## src/rtl/multicycle_ctrl.sv

```systemverilog
// Multicycle instruction-sequencing controller.
// Walks each instruction through FETCH/DECODE/EXECUTE/WRITE_BACK, with wait
// states for instruction fetch, data memory and generic multicycle units.
// A shared watchdog bounds every wait state. Traps record their cause, and
// completed instructions are counted.
module multicycle_ctrl #(
  parameter int NUM_UNITS = 2,
  parameter int TIMEOUT   = 255,
  parameter int TMO_W     = 8,
  parameter int CNT_W     = 32
) (
  input  logic                 clk,
  input  logic                 reset,
  input  logic                 fetch_busy,
  input  logic                 decoder_illegal,
  input  logic                 is_load_store,
  input  logic                 mem_busy,
  input  logic                 mem_fault,
  input  logic [NUM_UNITS-1:0] unit_req,
  input  logic [NUM_UNITS-1:0] unit_busy,
  output logic [2:0]           state,
  output logic [NUM_UNITS-1:0] unit_start,
  output logic                 rf_we,
  output logic                 pc_en,
  output logic                 trap_valid,
  output logic [1:0]           trap_cause,
  output logic [CNT_W-1:0]     retire_count
);

  typedef enum logic [2:0] {
    S_FETCH      = 3'b000,
    S_DECODE     = 3'b001,
    S_EXECUTE    = 3'b010,
    S_WRITE_BACK = 3'b011,
    S_MEM_WAIT   = 3'b100,
    S_TRAP       = 3'b101,
    S_UNIT_WAIT  = 3'b110,
    S_FETCH_WAIT = 3'b111
  } state_t;

  localparam logic [1:0] CAUSE_NONE    = 2'b00;
  localparam logic [1:0] CAUSE_ILLEGAL = 2'b01;
  localparam logic [1:0] CAUSE_MEM     = 2'b10;
  localparam logic [1:0] CAUSE_TIMEOUT = 2'b11;

  // Watchdog limit; a limit of zero turns the watchdog off entirely.
  localparam logic [TMO_W-1:0] TMO_LIMIT = TMO_W'(TIMEOUT);
  localparam bit               TMO_EN    = (TIMEOUT != 0);

  state_t                 state_reg, state_next;
  logic [TMO_W-1:0]       wd_reg, wd_next;
  logic [NUM_UNITS-1:0]   sel_reg, sel_next;
  logic [NUM_UNITS-1:0]   unit_start_reg, unit_start_next;
  logic [1:0]             cause_reg, cause_next;
  logic [CNT_W-1:0]       retire_reg, retire_next;

  logic [NUM_UNITS-1:0]   low_req;
  logic                   in_wait;
  logic                   wait_busy;
  logic                   timeout;
  logic                   unit_first;

  // Isolate the lowest-index requesting unit (one-hot); lower index wins ties.
  always_comb begin
    low_req = '0;
    for (int i = NUM_UNITS - 1; i >= 0; i--) begin
      if (unit_req[i]) begin
        low_req    = '0;
        low_req[i] = 1'b1;
      end
    end
  end

  // Busy condition of whichever wait state is active; drives the watchdog trip.
  always_comb begin
    wait_busy = 1'b0;
    in_wait   = 1'b0;
    case (state_reg)
      S_FETCH_WAIT: begin
        in_wait   = 1'b1;
        wait_busy = fetch_busy;
      end
      S_MEM_WAIT: begin
        in_wait   = 1'b1;
        wait_busy = mem_busy;
      end
      S_UNIT_WAIT: begin
        in_wait   = 1'b1;
        wait_busy = |(unit_busy & sel_reg);
      end
      default: begin
        in_wait   = 1'b0;
        wait_busy = 1'b0;
      end
    endcase
  end

  assign timeout    = TMO_EN && (wd_reg == TMO_LIMIT) && wait_busy;
  // The start pulse is present exactly during the first UNIT_WAIT cycle,
  // so it doubles as the "ignore busy this cycle" marker.
  assign unit_first = |unit_start_reg;

  // Next-state, trap-cause, unit-select and strobe decode.
  always_comb begin
    state_next      = state_reg;
    cause_next      = cause_reg;
    sel_next        = sel_reg;
    unit_start_next = '0;
    rf_we           = 1'b0;
    pc_en           = 1'b0;
    trap_valid      = 1'b0;
    case (state_reg)
      S_FETCH: begin
        state_next = fetch_busy ? S_FETCH_WAIT : S_DECODE;
      end
      S_FETCH_WAIT: begin
        if (timeout) begin
          state_next = S_TRAP;
          cause_next = CAUSE_TIMEOUT;
        end else if (!fetch_busy) begin
          state_next = S_DECODE;
        end
      end
      S_DECODE: begin
        if (decoder_illegal) begin
          state_next = S_TRAP;
          cause_next = CAUSE_ILLEGAL;
        end else begin
          state_next = S_EXECUTE;
        end
      end
      S_EXECUTE: begin
        if (|unit_req) begin
          state_next      = S_UNIT_WAIT;
          sel_next        = low_req;
          unit_start_next = low_req;
        end else if (is_load_store) begin
          state_next = S_MEM_WAIT;
        end else begin
          state_next = S_WRITE_BACK;
        end
      end
      S_UNIT_WAIT: begin
        if (!unit_first) begin
          if (timeout) begin
            state_next = S_TRAP;
            cause_next = CAUSE_TIMEOUT;
          end else if (!(|(unit_busy & sel_reg))) begin
            state_next = S_WRITE_BACK;
          end
        end
      end
      S_MEM_WAIT: begin
        if (mem_fault) begin
          state_next = S_TRAP;
          cause_next = CAUSE_MEM;
        end else if (timeout) begin
          state_next = S_TRAP;
          cause_next = CAUSE_TIMEOUT;
        end else if (!mem_busy) begin
          state_next = S_WRITE_BACK;
        end
      end
      S_WRITE_BACK: begin
        rf_we      = 1'b1;
        pc_en      = 1'b1;
        state_next = S_FETCH;
      end
      S_TRAP: begin
        trap_valid = 1'b1;
        pc_en      = 1'b1;
        state_next = S_FETCH;
      end
      default: begin
        state_next = S_FETCH;
      end
    endcase
  end

  // Watchdog restarts on any state change and saturates while waiting.
  always_comb begin
    wd_next = wd_reg;
    if (state_next != state_reg) begin
      wd_next = '0;
    end else if (in_wait && (wd_reg != TMO_LIMIT)) begin
      wd_next = wd_reg + TMO_W'(1);
    end
  end

  // Retire counter advances once per WRITE_BACK, wrapping naturally.
  always_comb begin
    retire_next = retire_reg;
    if (state_reg == S_WRITE_BACK) begin
      retire_next = retire_reg + CNT_W'(1);
    end
  end

  // State and bookkeeping registers with synchronous reset.
  always_ff @(posedge clk) begin
    if (reset) begin
      state_reg      <= S_FETCH;
      wd_reg         <= '0;
      sel_reg        <= '0;
      unit_start_reg <= '0;
      cause_reg      <= CAUSE_NONE;
      retire_reg     <= '0;
    end else begin
      state_reg      <= state_next;
      wd_reg         <= wd_next;
      sel_reg        <= sel_next;
      unit_start_reg <= unit_start_next;
      cause_reg      <= cause_next;
      retire_reg     <= retire_next;
    end
  end

  assign state        = state_reg;
  assign unit_start   = unit_start_reg;
  assign trap_cause   = cause_reg;
  assign retire_count = retire_reg;

endmodule
```

## config.mk

```make
export PLATFORM = ihp-sg13g2
export DESIGN_NAME = multicycle_ctrl
export DESIGN_NICKNAME = d
export VERILOG_FILES = /design/src/rtl/multicycle_ctrl.sv
export SDC_FILE = /design/constraint.sdc
export NUM_CORES = 1
export LEC_CHECK = 0
export ABC_AREA = 1
export BUFFER_PORTS_ARGS = -buffer_cell sg13g2_buf_2
export CORE_MARGIN = 22
export CORE_UTILIZATION = 30
export CTS_BUF_LIST = sg13g2_buf_8
export CTS_CLUSTER_DIAMETER = 200
export DETAILED_ROUTE_END_ITERATION = 6
export PLACE_DENSITY = 0.5
export SETUP_SLACK_MARGIN = 0.05
export SLEW_MARGIN = 20
export SYNTH_ARGS = -nofsm -noshare
export SYNTH_HDL_FRONTEND = slang
export SYNTH_SLANG_ARGS = --single-unit
```

## constraint.sdc

```tcl
create_clock -name clk -period 3.8 [get_ports clk]
set_clock_uncertainty 0.2 [all_clocks]
set_input_delay 0.76 -clock clk [delete_from_list [all_inputs] [get_ports clk]]
set_output_delay 0.76 -clock clk [all_outputs]
set_load 0.02 [all_outputs]
```

==> flow_summary.toml <==
[min_path]
holdPathStages = 2
hold_class = "flop to flop"

[power]
p_leak_nw = 591.4
powerDensity_nw_per_um2 = 231.2
p_clk_share_pct = 24.1
ir_drop_uv = 4005
p_sw_share_pct = 24.26
p_switching_w = 0.0003206
pwr-share-comb_pct = 18.9
p_int_w = 0.001000
seq_power_share_pct = 57.1

[sta]
tightestPinTransition_ns = 0.3200
fin_crit_ns = 2.244
tns_ns = 0
rsz0062_at_grt = "no"
hold_viol = 0
setup_viol_count_final = 0
fmax_mhz = 445.6
slew_violations = 0
drv_fanout = 0
post-route-period-util_pct = 59.05
max_slew_margin_pct = 87.24

[grt]
grt_util_all_layers_pct = 4.358
grt_max_degree = 9
antenna_found_initial = 0
overflow = 0
grt_first_pass_wirelength_um = 13950
grt_pass1_vias = 2290

[cts]
cts.sinks = 49
cts_inserted_buffers = 9
path_clk_slew_ns = 0.03
cts_buffer_depth = 2
cts_tree = "built"
post-cts-setup-buffer-count = 0
cts_resized = 0
cts_root_buffer = "buf_8"
insertion_delay_ns = 0.17
cts.hold.buffers_added = 0
h-tree-depth = 3

[route]
ant_nets = 0
drt_iter0_drc = 75
metal3_wirelength_um = 4133
metal4_length_um = 49
wirelength_um = 8807
wl_per_cell_um = 19.88
first_pass_iters = 4
wl_metal2_um = 4624
vias_per_cell = 4.948
drc = 0
num_vias = 2192

[floorplanning]
nWellTaps = 0
chipHeight_um = 168.8
die_w_um = 168.8
fp-row-count = 32
die-area_um2 = 28480
coreArea_um2 = 15040
ios = 53
start_util_pct = 31.06

[layout]
largest_register_ffs = 32
drive_gt1_share_pct = 15.12
num-nets-final = 449
diodes = 0
area_delta_synth_final_pct = 22.38
stdcell_count = 443

[yosys]
syn-mean-instance-area_um2 = 14.33
ys_types = 25
yosys.area.top_type_share_pct = 51.40
synth_seq_cells = 49
syn_inst = 326
yosysWarnings = 1
syn_area_um2 = 4670
yosysTopAreaCell = "dfrbpq_1"
synth_seq_area_share_pct = 51.40
yosys-top-cells-area = "dfrbpq_1, nand2_1, nor3_1"

[setup_path]
crit_path_cell_trace = "inv_4, nand3_1, nor3_2, nand4_1, nor3_2, nand4_1, nor3_2, a21oi_1, nor2_1"
path_depth = 9
critPathKind = "flop to flop"
end_kind = "flop"
worstPathRequired_ns = 3.65
reg2reg_depth = 9
slowest_delay_ns = 0.32
r2r_slack_ns = 1.56
path_common_cell = "nor3_2"
path_buf_inv = 1
critPathArrivalTime_ns = 2.10
critPathSlowestCell = "nand4_1"
cp-start-kind = "flop"
cp_top_family = "simple AND/OR/NAND/NOR gates"
crit_fanout = 7

[status]
outcome = "complete, no violations"

[run]
max_cap_viol_count = 0

[place]
io_buffers = 52
place_congestion = 0.5313
dp_hpwl_um = 7241
dp.cells = 427
cell families after synthesis:
family | Yosys count | share of synthesized area, %
simple gates | 198 | 35.35
flops | 49 | 51.40
other cells | 1 | 0.1554
compound gates | 25 | 5.051
buf+inv | 49 | 6.799
xor+xnor | 4 | 1.243
layout make-up:
cell class	instances	area (um^2)
timing repair buffer	60	529.8
inverter	42	234.1
tie	49	355.6
clock buffer	9	212.3
fill	1025	9322
multi-input combinational	227	1945
sequential	49	2400
clock inverter	7	38.10
final timing paths:
| kind | startpoint | to |
|---|---|---|
| worst max register to register | state[2]$_SDFF_PP0_ | retire_count[24]$_SDFFE_PP0P_ |
| worst min-delay path | trap_cause[1]$_SDFFE_PP0P_ | trap_cause[1]$_SDFFE_PP0P_ |
| worst max-delay path | state[2]$_SDFF_PP0_ | retire_count[24]$_SDFFE_PP0P_ |
| worst min register to register | trap_cause[1]$_SDFFE_PP0P_ | trap_cause[1]$_SDFFE_PP0P_ |
worst min-delay path: cells and delay by family, from the launching register on:
kind / cells / cell delay (ns)
flip-flops: 1 / 0.18
AO/OA/AOI/OAI: 1 / 0.04
AND/OR/NAND/NOR: 1 / 0.03
power by group through the flow:
stage	logic [W]	clock network, W	registers, W
after floorplan	0.000181	0	0.000772
after global placement	0.000254	0	0.000762
after detailed placement	0.000252	0	0.000762
after CTS	0.000253	0.000332	0.000755
after global routing	0.000283	0.000351	0.000757
final	0.000249	0.000318	0.000754
routing by layer:
layer	vias up	GRT usage, %	share of wire (%)
Metal1	1268	-	-
Metal2	912	10.39	53
Metal3	12	7.361	47
Metal4	0	0	0.56
Metal5	-	0	0
synth_stat cells, drive strengths merged:
| master | number |
|---|---|
| a21o | 1 |
| a21oi | 17 |
| a221oi | 1 |
| and2 | 3 |
| and3 | 1 |
| buf | 7 |
| dfrbpq | 49 |
| inv | 42 |
| nand2 | 57 |
| nand2b | 4 |
| nand3 | 19 |
| nand3b | 1 |
| nand4 | 5 |
| nor2 | 51 |
| nor2b | 9 |
| nor3 | 45 |
| nor4 | 1 |
| o21ai | 6 |
| or2 | 2 |
| tiehi | 1 |
| xnor2 | 4 |
cells in the final DEF (no fill, tap or decap):
cell      synthesis  final
or2_1             2      2
nor2_1           50     50
nand4_1           5      5
a221oi_1          1      1
nor4_1            1      1
nor2_2            1      1
dfrbpq_1         49     49
nor2b_1           9      9
nand2_1          57     57
nor3_2            4      4
buf_2             0     52
and3_1            1      1
inv_4             1      1
nor3_1           41     41
nand3_1          19     19
buf_1             5      8
xnor2_1           4      4
tiehi             1     49
nand3b_1          1      1
a21o_1            1      1
nand2b_1          4      4
inv_1            41     48
and2_1            3      3
o21ai_1           6      6
buf_8             2      9
a21oi_1          17     17
per-stage QoR:
step | hold WS [ns] | total power (W) | setup slack, ns | utilization [%] | area, um^2
6_report | 0.08601 | 0.001322 | 1.556 | 38.01 | 5715
5_1_grt | 0.1146 | 0.001391 | 1.302 | 38.01 | 5715
4_1_cts | 0.09395 | 0.001340 | 1.536 | 38.01 | 5715
3_5_place_dp | 0.08524 | 0.001014 | 1.541 | 36.34 | 5465
3_3_place_gp | 0.08101 | 0.001016 | 1.574 | 36.34 | 5465
2_1_floorplan | 0.07246 | 0.0009534 | 1.882 | - | 5019
No activity file was read; power rests on OpenSTA's default activity.
